## config.mk

```make
export PLATFORM = ihp-sg13g2
export DESIGN_NAME = cordic_pipe_scheduler
export DESIGN_NICKNAME = d
export VERILOG_FILES = /design/src/rtl/cordic_pipe_scheduler.sv
export SDC_FILE = /design/constraint.sdc
export NUM_CORES = 1
export LEC_CHECK = 0
export BUFFER_PORTS_ARGS = -buffer_cell sg13g2_buf_2
export CORE_MARGIN = 20
export CORE_UTILIZATION = 44
export CTS_CLUSTER_DIAMETER = 40
export CTS_CLUSTER_SIZE = 5
export DETAILED_ROUTE_END_ITERATION = 16
export PLACE_DENSITY = 0.91
export SYNTH_ARGS = -nofsm -noshare
export SYNTH_HDL_FRONTEND = slang
export SYNTH_SLANG_ARGS = --single-unit
```

## constraint.sdc

```tcl
create_clock -name clock -period 1.25 [get_ports clock]
set_input_delay 0.125 -clock clock [delete_from_list [all_inputs] [get_ports clock]]
set_output_delay 0.125 -clock clock [all_outputs]
set_load 0.03 [all_outputs]
```

## src/rtl/cordic_pipe_scheduler.sv

```systemverilog
// -----------------------------------------------------------------------------
// cordic_pipe_scheduler
//
// Shares one fixed-latency CORDIC pipeline between two requesters. Each cycle
// in RUN at most one operand is issued, picked round-robin among requesters
// that have an operand and have fewer than MAX_OUT operations in flight. A
// LATENCY-deep {valid, id} tag line runs alongside the CORDIC so each result
// is routed back to the requester that issued it. DRAIN stops issuing and
// waits for the tag line to empty, then the block parks in IDLE.
//
// Parameters
//   LATENCY  CORDIC depth in cycles from issue to result (>= 2)
//   MAX_OUT  maximum in-flight operations per requester (1..15)
//
// Ports
//   clock          single clock, rising edge
//   aclr           asynchronous active-high reset
//   clk_en         global enable; low freezes every register
//   reqN_valid     requester N presents an operand
//   reqN_data      requester N operand (IEEE-754 single)
//   reqN_ready     operand of requester N accepted this cycle
//   drain          stop issuing and empty the pipeline
//   cordic_clk_en  enable for the CORDIC (mirrors clk_en)
//   cordic_dataa   operand to the CORDIC (zero on bubble cycles)
//   cordic_result  result from the CORDIC
//   rspN_valid     rsp_data belongs to requester N
//   rsp_data       result passed through from the CORDIC
//   idle           scheduler is parked in IDLE
//
// Optional build macro CORDIC_SCHED_STATS_EN adds saturating 16-bit counters:
//   issue_cnt0, issue_cnt1  grants per requester
//   bubble_cnt              RUN-state cycles without a grant
// -----------------------------------------------------------------------------
module cordic_pipe_scheduler #(
    parameter int unsigned LATENCY = 32'd16,
    parameter int unsigned MAX_OUT = 32'd8
) (
    input  logic        clock,
    input  logic        aclr,
    input  logic        clk_en,
    input  logic        req0_valid,
    input  logic        req1_valid,
    input  logic [31:0] req0_data,
    input  logic [31:0] req1_data,
    output logic        req0_ready,
    output logic        req1_ready,
    input  logic        drain,
    output logic        cordic_clk_en,
    output logic [31:0] cordic_dataa,
    input  logic [31:0] cordic_result,
    output logic        rsp0_valid,
    output logic        rsp1_valid,
    output logic [31:0] rsp_data,
    output logic        idle
`ifdef CORDIC_SCHED_STATS_EN
    ,
    output logic [15:0] issue_cnt0,
    output logic [15:0] issue_cnt1,
    output logic [15:0] bubble_cnt
`endif
);

    localparam int unsigned LAST  = LATENCY - 32'd1;
    localparam int unsigned PREV  = LATENCY - 32'd2;
    localparam logic [3:0]  MAX_C = 4'(MAX_OUT);

    typedef enum logic [1:0] {
        ST_RUN   = 2'd0,
        ST_DRAIN = 2'd1,
        ST_IDLE  = 2'd2
    } state_t;

    state_t              state_r;
    logic                last_gnt_r;    // id of the requester granted most recently
    logic [LATENCY-1:0]  tag_valid_r;
    logic [LATENCY-1:0]  tag_id_r;
    logic [3:0]          out_cnt0_r;
    logic [3:0]          out_cnt1_r;

    logic                elig0_s;
    logic                elig1_s;
    logic                gnt0_s;
    logic                gnt1_s;
    logic                gnt_any_s;
    logic                rsp0_s;
    logic                rsp1_s;
    logic                pending_s;

    // Up/down step for an outstanding counter; simultaneous inc and dec cancel.
    function automatic logic [3:0] cnt_step(input logic [3:0] cnt,
                                            input logic       inc,
                                            input logic       dec);
        logic [3:0] nxt;
        case ({inc, dec})
            2'b10:   nxt = cnt + 4'd1;
            2'b01:   nxt = cnt - 4'd1;
            default: nxt = cnt;
        endcase
        return nxt;
    endfunction

`ifdef CORDIC_SCHED_STATS_EN
    // Saturating increment for the statistics counters.
    function automatic logic [15:0] sat_inc16(input logic [15:0] cnt,
                                              input logic        inc);
        logic [15:0] nxt;
        if (inc && (cnt != 16'hFFFF)) begin
            nxt = cnt + 16'd1;
        end else begin
            nxt = cnt;
        end
        return nxt;
    endfunction
`endif

    // Eligibility and round-robin grant; nothing is granted while frozen,
    // in reset, or outside RUN.
    always_comb begin
        elig0_s = req0_valid && (out_cnt0_r < MAX_C);
        elig1_s = req1_valid && (out_cnt1_r < MAX_C);
        gnt0_s  = 1'b0;
        gnt1_s  = 1'b0;
        if (!aclr && clk_en && (state_r == ST_RUN)) begin
            if (elig0_s && elig1_s) begin
                // Both want the slot: the one not served last time wins.
                if (last_gnt_r) begin
                    gnt0_s = 1'b1;
                end else begin
                    gnt1_s = 1'b1;
                end
            end else if (elig0_s) begin
                gnt0_s = 1'b1;
            end else if (elig1_s) begin
                gnt1_s = 1'b1;
            end else begin
                gnt0_s = 1'b0;
                gnt1_s = 1'b0;
            end
        end else begin
            gnt0_s = 1'b0;
            gnt1_s = 1'b0;
        end
    end

    // Response routing and drain bookkeeping derived from the tag line.
    always_comb begin
        gnt_any_s = gnt0_s | gnt1_s;
        rsp0_s    = clk_en && tag_valid_r[LAST] && !tag_id_r[LAST];
        rsp1_s    = clk_en && tag_valid_r[LAST] &&  tag_id_r[LAST];
        // The last stage retires this cycle, so only the earlier stages decide
        // whether anything is still in flight after the next edge.
        pending_s = |tag_valid_r[PREV:0];
    end

    // Output drive: handshakes, CORDIC operand mux and pass-through signals.
    always_comb begin
        req0_ready    = gnt0_s;
        req1_ready    = gnt1_s;
        cordic_clk_en = clk_en;
        rsp0_valid    = rsp0_s;
        rsp1_valid    = rsp1_s;
        rsp_data      = cordic_result;
        idle          = (state_r == ST_IDLE);
        if (gnt0_s) begin
            cordic_dataa = req0_data;
        end else if (gnt1_s) begin
            cordic_dataa = req1_data;
        end else begin
            cordic_dataa = 32'h0000_0000;
        end
    end

    // Tag shift line tracking which requester owns each CORDIC stage.
    always_ff @(posedge clock or posedge aclr) begin
        if (aclr) begin
            tag_valid_r <= '0;
            tag_id_r    <= '0;
        end else if (clk_en) begin
            tag_valid_r <= {tag_valid_r[PREV:0], gnt_any_s};
            tag_id_r    <= {tag_id_r[PREV:0], gnt1_s};
        end else begin
            tag_valid_r <= tag_valid_r;
            tag_id_r    <= tag_id_r;
        end
    end

    // Per-requester outstanding counters and round-robin pointer.
    always_ff @(posedge clock or posedge aclr) begin
        if (aclr) begin
            out_cnt0_r <= 4'd0;
            out_cnt1_r <= 4'd0;
            last_gnt_r <= 1'b1;     // requester 0 wins the first contest
        end else if (clk_en) begin
            out_cnt0_r <= cnt_step(out_cnt0_r, gnt0_s, rsp0_s);
            out_cnt1_r <= cnt_step(out_cnt1_r, gnt1_s, rsp1_s);
            if (gnt_any_s) begin
                last_gnt_r <= gnt1_s;
            end else begin
                last_gnt_r <= last_gnt_r;
            end
        end else begin
            out_cnt0_r <= out_cnt0_r;
            out_cnt1_r <= out_cnt1_r;
            last_gnt_r <= last_gnt_r;
        end
    end

    // Run / drain / idle state machine.
    always_ff @(posedge clock or posedge aclr) begin
        if (aclr) begin
            state_r <= ST_RUN;
        end else if (clk_en) begin
            case (state_r)
                ST_RUN: begin
                    if (drain) begin
                        state_r <= ST_DRAIN;
                    end else begin
                        state_r <= ST_RUN;
                    end
                end
                ST_DRAIN: begin
                    if (!drain) begin
                        state_r <= ST_RUN;
                    end else if (!pending_s) begin
                        state_r <= ST_IDLE;
                    end else begin
                        state_r <= ST_DRAIN;
                    end
                end
                ST_IDLE: begin
                    if (!drain) begin
                        state_r <= ST_RUN;
                    end else begin
                        state_r <= ST_IDLE;
                    end
                end
                default: begin
                    state_r <= ST_RUN;
                end
            endcase
        end else begin
            state_r <= state_r;
        end
    end

`ifdef CORDIC_SCHED_STATS_EN
    logic [15:0] issue_cnt0_r;
    logic [15:0] issue_cnt1_r;
    logic [15:0] bubble_cnt_r;
    logic        bubble_s;

    // A bubble is an enabled RUN cycle in which the slot goes unused.
    always_comb begin
        bubble_s = clk_en && !aclr && (state_r == ST_RUN) && !gnt_any_s;
    end

    // Saturating grant and bubble statistics.
    always_ff @(posedge clock or posedge aclr) begin
        if (aclr) begin
            issue_cnt0_r <= 16'd0;
            issue_cnt1_r <= 16'd0;
            bubble_cnt_r <= 16'd0;
        end else if (clk_en) begin
            issue_cnt0_r <= sat_inc16(issue_cnt0_r, gnt0_s);
            issue_cnt1_r <= sat_inc16(issue_cnt1_r, gnt1_s);
            bubble_cnt_r <= sat_inc16(bubble_cnt_r, bubble_s);
        end else begin
            issue_cnt0_r <= issue_cnt0_r;
            issue_cnt1_r <= issue_cnt1_r;
            bubble_cnt_r <= bubble_cnt_r;
        end
    end

    // Statistics outputs come straight from their registers.
    always_comb begin
        issue_cnt0 = issue_cnt0_r;
        issue_cnt1 = issue_cnt1_r;
        bubble_cnt = bubble_cnt_r;
    end
`endif

endmodule

```

## ihp-sg13g2_excerpts/config.mk

```make
# From ihp-sg13g2/config.mk (excerpt)
# The design's config.mk overrides what is set with ?=.
export DONT_USE_CELLS += \
sg13g2_lgcp_1 \
sg13g2_sighold \
sg13g2_slgcp_1 \
sg13g2_dfrbp_2
export IO_PLACER_V ?= Metal2
export IO_PLACER_H ?= Metal3
export CORE_MARGIN ?= 17.5
export PLACE_DENSITY ?= 0.65
export MIN_ROUTING_LAYER    ?= Metal2
export MAX_ROUTING_LAYER    ?= Metal5
```

## ihp-sg13g2_excerpts/tech.lef

```lef
# From ihp-sg13g2/lef/sg13g2_tech.lef (excerpt)
LAYER Metal2
  TYPE ROUTING ;
  DIRECTION VERTICAL ;
  PITCH 0.48 ;
  WIDTH 0.20 ;
END Metal2
LAYER Metal3
  TYPE ROUTING ;
  DIRECTION HORIZONTAL ;
  PITCH 0.42 ;
  WIDTH 0.20 ;
END Metal3
LAYER Metal4
  TYPE ROUTING ;
  DIRECTION VERTICAL ;
  PITCH 0.48 ;
  WIDTH 0.20 ;
END Metal4
LAYER Metal5
  TYPE ROUTING ;
  DIRECTION HORIZONTAL ;
  PITCH 0.42 ;
  WIDTH 0.20 ;
END Metal5
# From ihp-sg13g2/lef/sg13g2_stdcell.lef (excerpt)
SITE CoreSite
  CLASS CORE ;
  SIZE 0.48 BY 3.78 ;
END CoreSite
```

## ihp-sg13g2_excerpts/setRC.tcl

```tcl
# From ihp-sg13g2/setRC.tcl (excerpt)
# kohm/um and pF/um, for estimates until the routed wires are extracted.
set_layer_rc -layer Metal2 -resistance 2.53519E-03 -capacitance 1.69121E-04
set_layer_rc -layer Metal3 -resistance 1.54329E-03 -capacitance 1.82832E-04
set_layer_rc -layer Metal4 -resistance 6.31424E-04 -capacitance 1.66454E-04
set_layer_rc -layer Metal5 -resistance 6.84051E-04 -capacitance 8.57431E-05
set_wire_rc -signal -resistance 2.07259E-03 -capacitance 1.73072E-04
set_wire_rc -clock -resistance 2.48603E-03 -capacitance 1.44812E-04
```

## ihp-sg13g2_excerpts/cells.lib

```liberty
/* Parts of the Liberty data used for synthesis and timing (excerpt, values as in the source).
   Cells: for some kinds of gate, the type with the most total area after synthesis (run 1). Some
   cells of the worst setup path after synthesis (run 1) are included. Delay tables are given for
   some arcs of that path, cut to the rows and columns near its slews and loads. Of an arc's
   conditions, only those that set its delay on the path are kept. Further tables are examples, with
   their first few index points only. Other cells, attributes and tables are omitted. */
/* ihp-sg13g2/lib/sg13g2_stdcell_typ_1p20V_25C.lib */
library (sg13g2_stdcell_typ_1p20V_25C) {
  delay_model : table_lookup;
  capacitive_load_unit (1,pf);
  leakage_power_unit : "1pW";
  time_unit : "1ns";
  voltage_unit : "1V";
  nom_temperature : 25;
  nom_voltage : 1.2;
  operating_conditions (sg13g2_stdcell_typ_1p20V_25C) {
    process : 1;
    temperature : 25;
    voltage : 1.2;
  }
  lu_table_template (TIMING_DELAY_7x7ds1) {
    variable_1 : input_net_transition;
    variable_2 : total_output_net_capacitance;
  }
  power_lut_template (passive_POWER_7x1ds1) {
    variable_1 : input_transition_time;
  }
  cell (sg13g2_a22oi_1) {
    area : 10.8486;
    cell_leakage_power : 138.865;
    pin (Y) {
      direction : "output";
      function : "!((A1*A2)+(B1*B2))";
      timing () {
        related_pin : "A2";
        timing_sense : negative_unate;
        timing_type : combinational;
        when : "(A1 * B1)";
        cell_fall (TIMING_DELAY_7x7ds1) {
          index_1 ("0.0186, 0.0966, 0.174");
          index_2 ("0.001, 0.0234, 0.039");
          values ( \
            "0.0483823, 0.143352, 0.207556", \
            "0.0785711, 0.180684, 0.24529", \
            "0.0991092, 0.213344, 0.280313" \
          );
        }
      }
    }
    pin (A1) {
      direction : "input";
      capacitance : 0.00310361;
    }
    pin (A2) {
      direction : "input";
      capacitance : 0.00309569;
    }
    pin (B1) {
      direction : "input";
      capacitance : 0.00303787;
    }
    pin (B2) {
      direction : "input";
      capacitance : 0.00301539;
    }
  }
  cell (sg13g2_buf_1) {
    area : 7.2576;
    cell_leakage_power : 110.317;
    pin (X) {
      direction : "output";
      function : "A";
    }
    pin (A) {
      direction : "input";
      capacitance : 0.00226339;
    }
  }
  cell (sg13g2_buf_2) {
    area : 9.072;
    pin (X) {
      direction : "output";
      function : "A";
      timing () {
        related_pin : "A";
        timing_sense : positive_unate;
        timing_type : combinational;
        cell_rise (TIMING_DELAY_7x7ds1) {
          index_1 ("0.0966, 0.174, 0.3294, 0.6408");
          index_2 ("0.0468, 0.078");
          values ( \
            "0.164723, 0.20844", \
            "0.190429, 0.234213", \
            "0.229717, 0.272788", \
            "0.287749, 0.330368" \
          );
        }
      }
    }
    pin (A) {
      direction : "input";
      capacitance : 0.00261926;
    }
  }
  cell (sg13g2_dfrbpq_1) {
    area : 48.9888;
    cell_leakage_power : 510.516;
    pin (Q) {
      direction : "output";
      function : "IQ";
      timing () {
        related_pin : "CLK";
        timing_sense : non_unate;
        timing_type : rising_edge;
        cell_rise (TIMING_DELAY_7x7ds1) {
          index_1 ("0.0186, 0.0966, 0.174");
          index_2 ("0.001, 0.0234");
          values ( \
            "0.156312, 0.221556", \
            "0.193883, 0.259702", \
            "0.219552, 0.28525" \
          );
        }
      }
    }
    pin (CLK) {
      direction : "input";
      capacitance : 0.00276968;
      internal_power () {
        rise_power (passive_POWER_7x1ds1) {
          index_1 ("0.0186, 0.0966, 0.174");
          values ( \
            "0.0110468, 0.0106605, 0.0106869" \
          );
        }
      }
    }
    pin (D) {
      direction : "input";
      capacitance : 0.00141962;
    }
    pin (RESET_B) {
      direction : "input";
      capacitance : 0.00508666;
    }
    ff (IQ,IQN) {
      clear : "RESET_B'";
      clocked_on : "CLK";
      next_state : "D";
    }
  }
  cell (sg13g2_inv_1) {
    area : 5.4432;
    pin (Y) {
      direction : "output";
      function : "!(A)";
      timing () {
        related_pin : "A";
        timing_sense : negative_unate;
        timing_type : combinational;
        cell_rise (TIMING_DELAY_7x7ds1) {
          index_1 ("0.0186, 0.0966, 0.174");
          index_2 ("0.0234, 0.039");
          values ( \
            "0.0848969, 0.128137", \
            "0.127379, 0.172342", \
            "0.16103, 0.211237" \
          );
        }
      }
    }
    pin (A) {
      direction : "input";
      capacitance : 0.00286745;
    }
  }
  cell (sg13g2_mux2_1) {
    area : 18.144;
    cell_leakage_power : 246.339;
    pin (X) {
      direction : "output";
      function : "(!S*A0)+(S*A1)";
    }
    pin (A0) {
      direction : "input";
      capacitance : 0.00278055;
    }
    pin (A1) {
      direction : "input";
      capacitance : 0.00288461;
    }
    pin (S) {
      direction : "input";
      capacitance : 0.00505031;
    }
  }
  cell (sg13g2_nor2b_1) {
    area : 9.072;
    pin (Y) {
      direction : "output";
      function : "!(A+!B_N)";
      timing () {
        related_pin : "A";
        timing_sense : negative_unate;
        timing_type : combinational;
        cell_fall (TIMING_DELAY_7x7ds1) {
          index_1 ("0.0186, 0.0966");
          index_2 ("0.001, 0.0234");
          values ( \
            "0.0218649, 0.0737125", \
            "0.0430792, 0.119788" \
          );
        }
      }
      timing () {
        related_pin : "B_N";
        timing_sense : positive_unate;
        timing_type : combinational;
        cell_fall (TIMING_DELAY_7x7ds1) {
          index_1 ("0.0186, 0.0966, 0.174");
          index_2 ("0.001, 0.0234");
          values ( \
            "0.0589287, 0.112919", \
            "0.0923238, 0.147495", \
            "0.113054, 0.169206" \
          );
        }
      }
    }
    pin (A) {
      direction : "input";
      capacitance : 0.00292348;
    }
    pin (B_N) {
      direction : "input";
      capacitance : 0.00226593;
    }
  }
  cell (sg13g2_nor4_2) {
    area : 21.7728;
    pin (Y) {
      direction : "output";
      function : "!(A+B+C+D)";
      timing () {
        related_pin : "C";
        timing_sense : negative_unate;
        timing_type : combinational;
        cell_rise (TIMING_DELAY_7x7ds1) {
          index_1 ("0.0186, 0.0966");
          index_2 ("0.001, 0.0468, 0.078");
          values ( \
            "0.0914896, 0.366506, 0.550948", \
            "0.115165, 0.392629, 0.577629" \
          );
        }
      }
    }
    pin (A) {
      direction : "input";
      capacitance : 0.00575888;
    }
    pin (B) {
      direction : "input";
      capacitance : 0.00571716;
    }
    pin (C) {
      direction : "input";
      capacitance : 0.00567206;
    }
    pin (D) {
      direction : "input";
      capacitance : 0.00553397;
    }
  }
}
```

* Yosys cells after proc, flatten, opt, wreduce, memory -nomap -nowiden *
Cells that the tools add are included.

cells by class
  reductions and logical operators = 17
  mux-type cells = 18
  order comparisons = 2
  $add $sub $neg = 4
  bitwise logic cells = 1
  eq/ne operators = 6

operator list
  operator                                             count
  2-to-1 mux 32 bit                                    2
  one-hot mux 4 bit (2 select lines)                   2
  OR reduction 15 bit                                  1
  2-to-1 mux 1 bit                                     10
  adder 4 x 1 -> 4 bit, second input constant          2
  logical AND 1 bit                                    8
  < comparator 4 bit, second input constant            2
  subtractor 4 x 1 -> 4 bit, second input constant     2
  equality test 2 x 1 -> 1 bit, second input constant  3
  equality test 2 bit, second input constant           3
  2-to-1 mux 2 bit                                     3
  one-hot mux 2 bit (3 select lines)                   1
  AND reduction 2 bit                                  3
  nonzero test 2 bit                                   2
  logical NOT 1 bit                                    2
  logical NOT 2 bit                                    1
  OR 1 bit                                             1

word-level totals
  register bits = 43
  word-level logic and storage cells = 54
  input port bits = 102
  output and inout bits = 70

* Depth between registers and ports, before layout *
Gate-level depths: netlist (run 1).

  depth after elaboration = 9
  gate-level depth with buffers = 7
  gate-level depth less buffers = 5

* Worst setup path after synthesis (run 1) *
Ideal clock, no wire load.

  path type = flip-flop to output port
  from = register out_cnt0_r[3]
  to = output cordic_dataa[26]
  arrival time = 0.984 ns
  buffers on the path = 1
  setup slack = 0.141 ns
  cell stages (with the launch flop) = 7
  data required time = 1.125 ns
  cells stage by stage = dfrbpq_1 > nor2b_1 > nor2b_1 > nor4_2 > buf_2 > a22oi_1 > inv_1

between the ends
  word-level cells in the longest chain between the ends = 7
  elaborated cells on any way between the ends = 11
  classes of those cells = order compare: 1; mux: 8; reduce/logical: 2

ends and longest elaborated chain
  element                                                line      text
  start: declaration                                     77        logic [3:0] out_cnt0_r;
  start signal: assignment                               194       out_cnt0_r <= cnt_step(out_cnt0_r, gnt0_s, rsp0_s);
  start signal: assignment                               202       out_cnt0_r <= out_cnt0_r;
  < comparator 4 bit (*)                                 119       elig0_s = req0_valid && (out_cnt0_r < MAX_C);
  logical AND 1 bit (*)                                  119
  2-to-1 mux 1 bit or logical AND 1 bit (tied branches)  131, 124
  2-to-1 mux 1 bit (*)                                   124       if (elig0_s && elig1_s) begin
  2-to-1 mux 1 bit (*)                                   123       if (!aclr && clk_en && (state_r == ST_RUN)) begin
  via req1_ready                                         46        output logic req1_ready,
  2-to-1 mux 32 bit (*)                                  166       end else if (gnt1_s) begin
  2-to-1 mux 32 bit (*)                                  164       if (gnt0_s) begin
  end: declaration                                       49        output logic [31:0] cordic_dataa,

The timed path passes the listed nets; every way through them passes the cells marked *.

* Worst setup path after layout (run 1) *
  from = register out_cnt0_r[3]
  to = output cordic_dataa[8]

between the ends
  word-level cells in the longest chain between the ends = 7
  elaborated cells on any way between the ends = 11
  classes of those cells = order compare: 1; mux: 8; reduce/logical: 2

ends and longest elaborated chain
  element                                                line
  < comparator 4 bit (*)                                 119
  logical AND 1 bit (*)                                  119
  2-to-1 mux 1 bit or logical AND 1 bit (tied branches)  131, 124
  2-to-1 mux 1 bit                                       124
  2-to-1 mux 1 bit                                       123
  2-to-1 mux 32 bit                                      166
  2-to-1 mux 32 bit (*)                                  164

Every way passes the cells marked *; elsewhere a longest branch is shown, timed or not.

* Use of the excerpt's cells after synthesis (run 1) *
cells by type
  cell              count  total area (um^2)
  dfrbpq_1          43     2106.5
  mux2_1            32     580.6
  a22oi_1           32     347.2
  buf_1             38     275.8
  inv_1             38     206.8
  buf_2             5      45.4
  nor2b_1           5      45.4
  nor4_2            1      21.8
  other types (17)  55     618.7
  total             249    4248.1

* Slew, load and delay along the worst setup path after synthesis (run 1) *
Ideal clock, no wire load.

start of the path
  path type = flip-flop to output port
  clock arrival at the launching flip-flop = 0.0000 ns

arcs
  cell      timing arc  transitions  input slew (ns)  load capacitance (pF)  cell delay (ns)  arrival at the output (ns)
  dfrbpq_1  CLK->Q      rise->rise   0.0000           0.0124                 0.1804           0.1804
  nor2b_1   A->Y        rise->fall   0.0608           0.0046                 0.0439           0.2243
  nor2b_1   B_N->Y      fall->fall   0.0300           0.0056                 0.0750           0.2993
  nor4_2    C->Y        fall->rise   0.0319           0.0241                 0.2344           0.5337
  buf_2     A->X        rise->rise   0.2603           0.0593                 0.2296           0.7633
  a22oi_1   A2->Y       rise->fall   0.1315           0.0028                 0.0966           0.8599
  inv_1     A->Y        fall->rise   0.0567           0.0300                 0.1243           0.9842

end of the path
  arrival time = 0.9842 ns
  data required time = 1.1250 ns
  setup slack = 0.1408 ns

==> out/qor.csv, run 1 <==
metric,value,unit
Layout Skew,0.0104,ns
Vias,2365,
CP Launch Point,out_cnt0_r[3],
dominant cell type by area after synthesis,dfrbpq_1,
main combinational cell family by area after synthesis,buffers and inverters,
detailed router's first-iteration violation count,193,
hold_buf cts,0,
worst hold path depth,3,
crit path time final,1.41,ns
MaxCap Viol Count,0,
1st-pass router iterations,7,
post-synthesis compound-gate area fraction,0.0967,
sequential area share after synthesis,0.496,
mean post-synth cell area,17.1,µm²
Final WS setup,-0.157,ns
share of the synthesized area in the top cell type,0.496,
Peak Freq,711,MHz
ANT nets after route,0,
#FFs+latches synth,43,
Port Buf Inserts,107,
DP HPWL,8440,µm
total track usage,0.0800,
initial antenna violation count,0,
largest net degree at the start of global routing,9,
layout cell share with drive strength beyond 1,0.409,
final instance area,5920,µm²
multiplexer share of the synthesized area,0.137,
Synthesized Nets,351,
final wirelength,12500,µm
CP startpoint kind,register,
Peak VDD IR,3.81,mV
yosys warns,1,
commonest register cell after synthesis,dfrbpq_1,
FF-to-FF Start,out_cnt0_r[3],
Boundary Pins,172,
XOR/XNOR Fraction of Synth Area,0.0239,
# nets final,463,
via/cell ratio,6.50,
Tap Cells,0,
Rows,25,
GPL Wtd Cong,0.486,
final hold violations,0,
PwrDens,567,nW/µm²
Static Leak,270,nW
CTS Sinks,43,
CP required,1.12,ns
CTS max path bufs,2,
"reg-to-reg slack, setup",0.04,ns
critical path class,reg2out,
Placed Area,5110,µm²
CTS buffer count,9,
Die Width,138,µm
Post-Syn Area,4250,µm²
max-fanout violation count,0,
CTS HTree Levels,3,
simple-gate area share of the yosys netlist,0.106,
Worst Setup End Kind,output port,
status,"finished, violations left",
CTS tree,built,
max_slew headroom,0.892,
Worst Setup EP,cordic_dataa[8],
"Distinct cells, synth",25,
Worst Max-Slew Pin Slew,0.271,ns
reg2reg path depth,8,
Layout area overhead,39.3,%
Final period util,1.13,
worst r2r dst,out_cnt1_r[2],
starting density of the core,0.459,
RSZ-0062 raised after global routing,yes,
main area contributors after synthesis,"dfrbpq_1, mux2_1, a22oi_1, buf_1, inv_1",
DRC violations left,0,
worst min-delay path class,in2reg,
max-slew violation count,0,
Worst-path clk slew,0.05,ns
grt total ovfl,0,
final setup vio count,33,
later-pin clock latency in the skew report,0.23,ns
Root Driver,buf_4,
height of the die,138,µm
die area,19100,µm²
Synth Instances,249,
core area,9250,µm²
vias in the first global route,2324,
Setup WS pre-CTS,-0.0118,ns
failing checks,negative setup slack,
number of diodes,0,
first-pass GRT wire length,16900,µm
CP Max Fanout,8,
routed len/inst,34.2,µm
crit path DAT,1.28,ns
[cell usage in the layout, fill, tap and decap left out, drive strengths merged, types with 4 or more instances in the layout]
cell and instances:
a22oi 32, inv 43, nand4 4, nand2b 4, nor2b 5, o21ai 7
nand2 5, mux2 32, nor4 5, buf 156, xor2 4, dfrbpq 43
[cell usage after synthesis, types with 2 or more instances]
cell type	n
a22oi_1	32
and2_1	3
and4_1	2
buf_1	38
buf_2	5
buf_8	3
dfrbpq_1	43
inv_1	38
mux2_1	32
nand2_1	5
nand2b_1	4
nand3_1	3
nand3b_1	3
nand4_1	4
nor2_1	3
nor2b_1	5
nor4_1	4
o21ai_1	7
or2_1	2
or3_1	3
xnor2_1	3
xor2_1	4
[routing by layer]
layer / wire length, µm / part of all wire / vias to the layer above / track usage
Metal1: - / - / 1070 / -
Metal3: 3920 / 0.31 / 168 / 0.0932
Metal4: 1240 / 0.10 / 2 / 0.0121
Metal2: 7280 / 0.58 / 1125 / 0.235
Metal5: 7 / 0.00056 / - / 0
[how the worst min path moves through the flow]
stage / to / from / slack [ns]
6_report: state_r[1] / drain / 0.14
5_1_grt: state_r[1] / drain / 0.12
4_1_cts: state_r[1] / drain / 0.12
3_5_place_dp: rsp_data[13] / cordic_result[13] / 0.25
3_3_place_gp: rsp_data[13] / cordic_result[13] / 0.25
2_1_floorplan: state_r[1] / drain / 0.25
[final cells by class]
cell class,instances,area (µm²)
fillers,425,3330
flip-flops and latches,43,2120
repair buffers,147,1870
multi-input cells,122,1560
inverters,38,214
clock buffers,9,131
clock inverters,5,27.2
[through the flow]
stage / power (W) / std cells / hold WS (ns) / utilization / setup TNS [ns]
floorplan: 0.00259 / 249 / 0.247 / - / 0
global placement: 0.00267 / 342 / 0.250 / 0.551 / 0
detailed placement: 0.00271 / 344 / 0.250 / 0.553 / -0.0160
CTS: 0.00331 / 362 / 0.122 / 0.627 / -1.84
global route: 0.00346 / 364 / 0.122 / 0.640 / -5.74
finish: 0.00336 / 364 / 0.135 / 0.640 / -3.18
[registers in the layout (all words and copies together), names as in the netlist]
name	cells
tag_id_r	16
out_cnt0_r	4
state_r	2
tag_valid_r	16
last_gnt_r	1
out_cnt1_r	4
[power by group]
part           internal, W  switching (W)  total, W
Sequential         0.00213       0.000124   0.00226
Combinational     0.000268       0.000248  0.000517
Clock             0.000277       0.000311  0.000588
[worst max-delay path, stage by stage, from the launching register on]
cell and delay (ns):
dfrbpq_2 0.20, nor2b_2 0.04, nor2b_2 0.09, nor4_2 0.17
buf_8 0.13, buf_2 0.12, a22oi_1 0.11, inv_1 0.07
buf_4 0.12
[logic make-up (layout without fill, tap and decap cells)]
| kind of cell | after synthesis | in the layout |
|---|---|---|
| AO/OA/AOI/OAI | 39 | 39 |
| XOR/XNOR | 7 | 7 |
| buffers and inverters | 84 | 199 |
| flip-flops | 43 | 43 |
| multiplexers | 32 | 32 |
| AND/OR/NAND/NOR | 44 | 44 |
[what timing repair did]
| item | CTS | global route |
|---|---|---|
| endpoints found under the setup margin | 32 | 33 |
| gates resized for setup | 77 | 15 |
| cloned | 0 | 0 |
| setup buffers | 4 | 2 |
| pin swaps | 11 | 8 |
Power figures use the tool's default switching activity.
==> run 2, diff against run 1 <==
--- a/config.mk
+++ b/config.mk
@@ -11,6 +11,7 @@
 export CTS_CLUSTER_DIAMETER = 40
 export CTS_CLUSTER_SIZE = 5
 export DETAILED_ROUTE_END_ITERATION = 16
+export MAX_ROUTING_LAYER = Metal4
 export PLACE_DENSITY = 0.91
 export SYNTH_ARGS = -nofsm -noshare
 export SYNTH_HDL_FRONTEND = slang
==> run 2 against run 1 <==
- total power barely moved
- clock power about the same
- non-clock buffer count unchanged
- critical path depth is the same
- combinational power about the same
- clock-buffer cell count unchanged
- routed wire length down 0.30%
- clock skew fell by 0.0036 ns
- global-route usage rose by 3.2 points
- via count increased by 0.38%
- cell count is the same
- critical endpoint unchanged
- the run still ends with negative setup slack unresolved
- utilization is the same
==> out/qor.csv, run 2 (synthesized netlist as in run 1, its figures left out) <==
metric,value,unit,change
Layout area overhead,39.3,%,unchanged
final core occ,0.640,,unchanged
final hold violations,0,,unchanged
CTS tree,built,,
critical path's slowest cell,dfrbpq_2,,
CP startpoint kind,register,,
final instance area,5920,µm²,unchanged
total track usage,0.112,,+0.0316
Rows,25,,unchanged
CP Max Fanout,8,,unchanged
Static Leak,270,nW,about the same
core area,9250,µm²,unchanged
FF-to-FF Start,out_cnt0_r[3],,
most frequent cells in the layout,"buf_2, inv_1, dfrbpq_1",,
Top Registers,"tag_id_r (16), tag_valid_r (16)",,
max_slew headroom,0.899,,+0.00742
fraction of power consumed by the clock network,0.175,,about the same
Crit. path cell count,8,,unchanged
detailed router's first-iteration violation count,152,,-21%
Final WS setup,-0.170,ns,-0.0134 ns
first-pass GRT wire length,16900,µm,about the same
Tap Cells,0,,unchanged
Final period util,1.14,,+0.0107
"Top cell by count, worst path",nor2b_2,,
failing checks,negative setup slack,,
Peak Freq,704,MHz,-0.94%
vias in the first global route,2336,,+0.52%
CP required,1.12,ns,about the same
DP HPWL,8440,µm,unchanged
worst min-delay path class,in2reg,,
Peak VDD IR,3.82,mV,+0.16%
critical path class,reg2out,,
final setup vio count,33,,unchanged
initial antenna violation count,0,,unchanged
Comb power frac,0.153,,about the same
crit path time final,1.42,ns,+0.0134 ns
height of the die,138,µm,unchanged
Internal,0.00268,W,about the same
largest net degree at the start of global routing,9,,unchanged
Vias,2374,,+0.38%
Switch Pwr,0.000685,W,+0.25%
sequential share of power,0.672,,about the same
Root Driver,buf_4,,
final wirelength,12400,µm,-0.30%
status,"finished, violations left",,
hold_sp,drain,,
number of diodes,0,,unchanged
grt total ovfl,0,,unchanged
ANT nets after route,0,,unchanged
starting density of the core,0.459,,unchanged
CP Launch Point,out_cnt0_r[3],,
CTS max path bufs,2,,unchanged
via/cell ratio,6.52,,+0.38%
DRC violations left,0,,unchanged
crit path DAT,1.30,ns,+0.02 ns
Placed Area,5110,µm²,unchanged
Worst-path clk slew,0.05,ns,about the same
Net Sw Frac,0.204,,+0.000400
Critical path buffers and inverters,4,,unchanged
die area,19100,µm²,unchanged
CTS HTree Levels,3,,unchanged
Boundary Pins,172,,unchanged
"reg-to-reg slack, setup",0.04,ns,about the same
GPL Wtd Cong,0.597,,+23%
CTS buffer count,9,,unchanged
worst hold path depth,3,,unchanged
reg2reg path depth,8,,unchanged
max-fanout violation count,0,,unchanged
CTS Sinks,43,,unchanged
max-slew violation count,0,,unchanged
later-pin clock latency in the skew report,0.23,ns,about the same
Max stage delay on crit path,0.20,ns,about the same
worst r2r dst,out_cnt1_r[2],,
Die Width,138,µm,unchanged
RSZ-0062 raised after global routing,yes,,
Worst Setup End Kind,output port,,
layout cell share with drive strength beyond 1,0.409,,unchanged
fill cell count,425,,unchanged
crit-path leading delay family,buffers and inverters,,
"commonest non-fill, non-tap cell in the layout",buf_2,,
routed len/inst,34.1,µm,-0.30%
PwrDens,568,nW/µm²,about the same
Layout Skew,0.00678,ns,-0.00358 ns
Worst Max-Slew Pin Slew,0.253,ns,-0.0186 ns
1st-pass router iterations,4,,-3
crit path cell chain,nor2b_2 > nor2b_2 > nor4_2 > buf_8 > buf_2 > a22oi_1 > inv_1 > buf_4,,
MaxCap Viol Count,0,,unchanged
# nets final,463,,unchanged
Worst Setup EP,cordic_dataa[8],,
Port Buf Inserts,107,,unchanged
run 2: how the worst min path moves through the flow:
stage / to / slack, ns
after floorplan: state_r[1] / 0.25
after global placement: rsp_data[13] / 0.25
after detailed placement: rsp_data[13] / 0.25
after CTS: state_r[1] / 0.12
after global routing: state_r[1] / 0.12
final: state_r[1] / 0.14
run 2: timing repair:
item | CTS | global route
endpoints found under the setup margin | 32 | 33
setup buffers | 4 | 2
resized for setup | 77 | 15
hold buffers | 0 | 0
pin swaps | 11 | 9
run 2: final cells by class:
cell class                      count  area, µm²  area share
Clock inverter                      5       27.2     0.00460
Clock buffer                        9        131      0.0221
Timing Repair Buffer              147       1870       0.316
Inverter                           38        214      0.0362
Sequential cell                    43       2120       0.357
Multi-Input combinational cell    122       1560       0.264
run 2: routing by layer:
metal / up-vias / track usage / wire (µm)
Metal4: 0 / 0.0121 / 1250
Metal1: 1070 / - / -
Metal2: 1135 / 0.239 / 7300
Metal3: 169 / 0.0908 / 3870
Metal5: - / - / 0
run 2: tightest hold or removal path: stages:
cell	delay, ns
buf_2	0.06
nand3b_1	0.06
o21ai_1	0.07
run 2: power groups by stage:
stage / sequential [W] / clock (W) / combinational (W)
after floorplan: 0.00223 / 0 / 0.000360
after global placement: 0.00225 / 0 / 0.000419
after detailed placement: 0.00227 / 0 / 0.000441
after CTS: 0.00224 / 0.000587 / 0.000488
after global routing: 0.00227 / 0.000637 / 0.000552
final: 0.00226 / 0.000588 / 0.000515
run 2: stage by stage:
step	power [W]	hold slack (ns)	TNS, ns	setup slack (ns)	cells
2_1_floorplan	0.00259	0.247	0	0.141	249
5_1_grt	0.00346	0.122	-5.64	-0.230	364
6_report	0.00336	0.136	-3.27	-0.170	364
3_3_place_gp	0.00267	0.250	0	0.106	342
4_1_cts	0.00331	0.122	-1.84	-0.0821	362
3_5_place_dp	0.00271	0.250	-0.0160	-0.0118	344
==> run 3, diff against run 2 <==
--- a/config.mk
+++ b/config.mk
@@ -5,14 +5,15 @@
 export SDC_FILE = /design/constraint.sdc
 export NUM_CORES = 1
 export LEC_CHECK = 0
+export ABC_AREA = 1
 export BUFFER_PORTS_ARGS = -buffer_cell sg13g2_buf_2
 export CORE_MARGIN = 20
-export CORE_UTILIZATION = 44
+export CORE_UTILIZATION = 45
 export CTS_CLUSTER_DIAMETER = 40
 export CTS_CLUSTER_SIZE = 5
 export DETAILED_ROUTE_END_ITERATION = 16
 export MAX_ROUTING_LAYER = Metal4
-export PLACE_DENSITY = 0.91
+export PLACE_DENSITY = 0.9
 export SYNTH_ARGS = -nofsm -noshare
 export SYNTH_HDL_FRONTEND = slang
 export SYNTH_SLANG_ARGS = --single-unit
==> run 3 against run 2 <==
- the run still ends with negative setup slack unresolved
- maximum frequency grew 5.9%
- worst hold slack lost 0.043 ns
- combinational power grew 110%
- synthesized cell count grew 32%
- critical path depth grew 1
- clock power shrank 3%
- register-to-register slack lost 0.12 ns
- routed wire length shrank 12%
- clock-buffer cell count is the same
- first-iteration DRC count is the same
- largest cell class unchanged
==> out/qor.csv, run 3 <==
metric,value,unit,change
hold_buf cts,0,,unchanged
Top Registers,"tag_id_r (16), tag_valid_r (16)",,
CP Max Fanout,5,,-3
Worst-path clk slew,0.04,ns,about the same
Synth Instances,328,,+32%
final instance area,6150,µm²,+3.9%
final wirelength,10900,µm,-12%
sequential area share after synthesis,0.462,,-0.0341
Critical path buffers and inverters,5,,+1
max-fanout violation count,0,,unchanged
core area,9480,µm²,+2.5%
final hold violations,0,,unchanged
"Distinct cells, synth",21,,-16%
CTS tree,built,,
FF-to-FF Start,state_r[0],,
DRC violations left,0,,unchanged
most common library cells after synthesis,"nand2_1, inv_1, o21ai_1",,
Die Width,141,µm,+1.7%
number of diodes,0,,unchanged
Switch Pwr,0.00103,W,+50%
CTS HTree Levels,3,,unchanged
CTS buffer count,9,,unchanged
CP Launch Point,state_r[1],,
Setup WS pre-CTS,0.0247,ns,+0.0365 ns
critical path class,reg2out,,
Placed Area,5500,µm²,+7.5%
1st-pass router iterations,4,,unchanged
Worst Max-Slew Pin Slew,0.269,ns,+0.0166 ns
Port Buf Inserts,107,,unchanged
Comb power frac,0.263,,+0.110
GPL Wtd Cong,0.714,,+20%
crit path cell chain,inv_4 > nand2_2 > nor2_2 > nand3_1 > buf_4 > buf_8 > buf_8 > o21ai_1 > buf_2,,
#FFs+latches synth,43,,unchanged
most frequent cells in the layout,"buf_2, inv_1, o21ai_1",,
Pwr Total,0.00419,W,+25%
Boundary Pins,172,,unchanged
yosys warns,1,,unchanged
Synthesized Nets,430,,+23%
detailed router's first-iteration violation count,152,,unchanged
final core occ,0.649,,+0.00919
share of the synthesized area in the top cell type,0.462,,-0.0341
"commonest non-fill, non-tap cell in the layout",buf_2,,
height of the die,141,µm,+1.7%
Net Sw Frac,0.245,,+0.0410
sequential share of power,0.601,,-0.071
DP HPWL,8550,µm,+1.3%
Root Driver,buf_4,,
critical path's slowest cell,dfrbpq_2,,
fill cell count,454,,+6.8%
Tap Cells,0,,unchanged
main area contributors after synthesis,"dfrbpq_1, nand2_1, o21ai_1, mux2_1, buf_1",,
status,"finished, violations left",,
vias in the first global route,2419,,+3.6%
final setup vio count,37,,+12%
grt total ovfl,0,,unchanged
Peak Freq,746,MHz,+5.9%
Final period util,1.07,,-0.0633
Vias,2427,,+2.2%
max-slew violation count,0,,unchanged
Crit. path cell count,9,,+1
failing checks,negative setup slack,,
# nets final,556,,+20%
"reg-to-reg slack, setup",-0.08,ns,-0.12 ns
Max stage delay on crit path,0.20,ns,about the same
Final WS setup,-0.0913,ns,+0.0791 ns
Rows,25,,unchanged
mean post-synth cell area,13.9,µm²,-19%
max_slew headroom,0.893,,-0.00663
starting density of the core,0.481,,+0.0219
"Top cell by count, worst path",buf_8,,
Layout Skew,0.00536,ns,-0.00141 ns
reg2reg path depth,12,,+4
RSZ-0062 raised after global routing,yes,,
ANT nets after route,0,,unchanged
PwrDens,681,nW/µm²,+20%
CTS Sinks,43,,unchanged
later-pin clock latency in the skew report,0.22,ns,about the same
Register Area,2110,µm²,-0.17%
Internal,0.00316,W,+18%
crit path DAT,1.22,ns,-0.08 ns
die area,19800,µm²,+3.5%
CP startpoint kind,register,,
Peak VDD IR,5.79,mV,+52%
Worst Setup End Kind,output port,,
MaxCap Viol Count,0,,unchanged
worst min-delay path class,in2reg,,
routed len/inst,23.8,µm,-30%
hold_ws,0.0934,ns,-0.0426 ns
Layout area overhead,34.9,%,
largest net degree at the start of global routing,9,,unchanged
area of the multi-input gates,1910,µm²,+22%
initial antenna violation count,0,,unchanged
worst r2r dst,state_r[1],,
Worst Setup EP,cordic_dataa[6],,
Static Leak,259,nW,-4.0%
top-count cell post-synth,nand2_1,,
Post-Syn Area,4560,µm²,+7.3%
crit path time final,1.34,ns,-0.0791 ns
layout cell share with drive strength beyond 1,0.400,,-0.00890
total track usage,0.100,,-0.0115
first-pass GRT wire length,15800,µm,-6.8%
via/cell ratio,5.31,,-19%
fraction of power consumed by the clock network,0.136,,-0.039
commonest register cell after synthesis,dfrbpq_1,,
crit-path leading delay family,buffers and inverters,,
CP required,1.12,ns,about the same
dominant cell type by area after synthesis,dfrbpq_1,,
CTS max path bufs,2,,unchanged
==> run 3: timing repair <==
| item | CTS | global route |
|---|---|---|
| endpoints found under the setup margin | 33 | 43 |
| gates resized for setup | 33 | 32 |
| endpoints found under the hold margin | 0 | 0 |
| setup buffers | 16 | 7 |
| gates cloned | 0 | 0 |
| pin swaps | 7 | 14 |
==> run 3: cells by family after synthesis <==
| logic type | synth area share |
|---|---|
| flip-flops | 0.462 |
| buffers and inverters | 0.144 |
| AND/OR/NAND/NOR | 0.177 |
| multiplexers | 0.0796 |
| AO/OA/AOI/OAI | 0.109 |
| XOR/XNOR | 0.0286 |
==> run 3: worst register-to-register path, stage by stage, from the launching register on <==
cell	delay [ns]
dfrbpq_2	0.21
inv_4	0.03
buf_1	0.07
buf_1	0.08
buf_1	0.07
buf_1	0.07
buf_1	0.07
buf_1	0.09
nor4_2	0.10
nand4_1	0.16
o21ai_1	0.13
nand3_1	0.09
o21ai_1	0.05
==> run 3: final cells by class <==
class / count / share of cell area
Clock buffer: 9 / 0.0212
Clock inverter: 5 / 0.00442
Inverter: 58 / 0.0563
Multi-Input combinational cell: 182 / 0.310
Sequential cell: 43 / 0.343
Timing Repair Buffer: 160 / 0.265
==> run 3: worst min-delay path by stage <==
stage / startpoint / depth (start not counted) / endpoint / slack, ns
after floorplan: drain / 2 / state_r[1] / 0.23
after global placement: cordic_result[0] / 0 / rsp_data[0] / 0.25
after detailed placement: cordic_result[0] / 0 / rsp_data[0] / 0.25
after CTS: drain / 3 / state_r[1] / 0.08
after global routing: drain / 3 / state_r[1] / 0.08
final: drain / 3 / state_r[1] / 0.09
==> run 3: layer usage <==
| layer | routed length, µm | track usage | vias to the layer above | part of all wire |
|---|---|---|---|---|
| Metal1 | - | - | 1279 | - |
| Metal2 | 6300 | 0.197 | 1068 | 0.58 |
| Metal3 | 4160 | 0.101 | 80 | 0.38 |
| Metal4 | 410 | 0.00167 | 0 | 0.038 |
| Metal5 | 0 | - | - | 0 |
==> run 3: power by group through the flow <==
stage | Clock [W] | Sequential [W] | Combinational (W)
2_1_floorplan | 0 | 0.00248 | 0.000735
3_3_place_gp | 0 | 0.00251 | 0.000891
3_5_place_dp | 0 | 0.00253 | 0.000932
4_1_cts | 0.000578 | 0.00251 | 0.00101
5_1_grt | 0.000621 | 0.00254 | 0.00121
6_report | 0.000568 | 0.00252 | 0.00110
==> run 3: through the flow <==
step	std cells	setup TNS, ns
after floorplan	328	0
after global placement	422	0
after detailed placement	422	0
after CTS	452	-0.679
after global routing	457	-5.48
final	457	-2.32
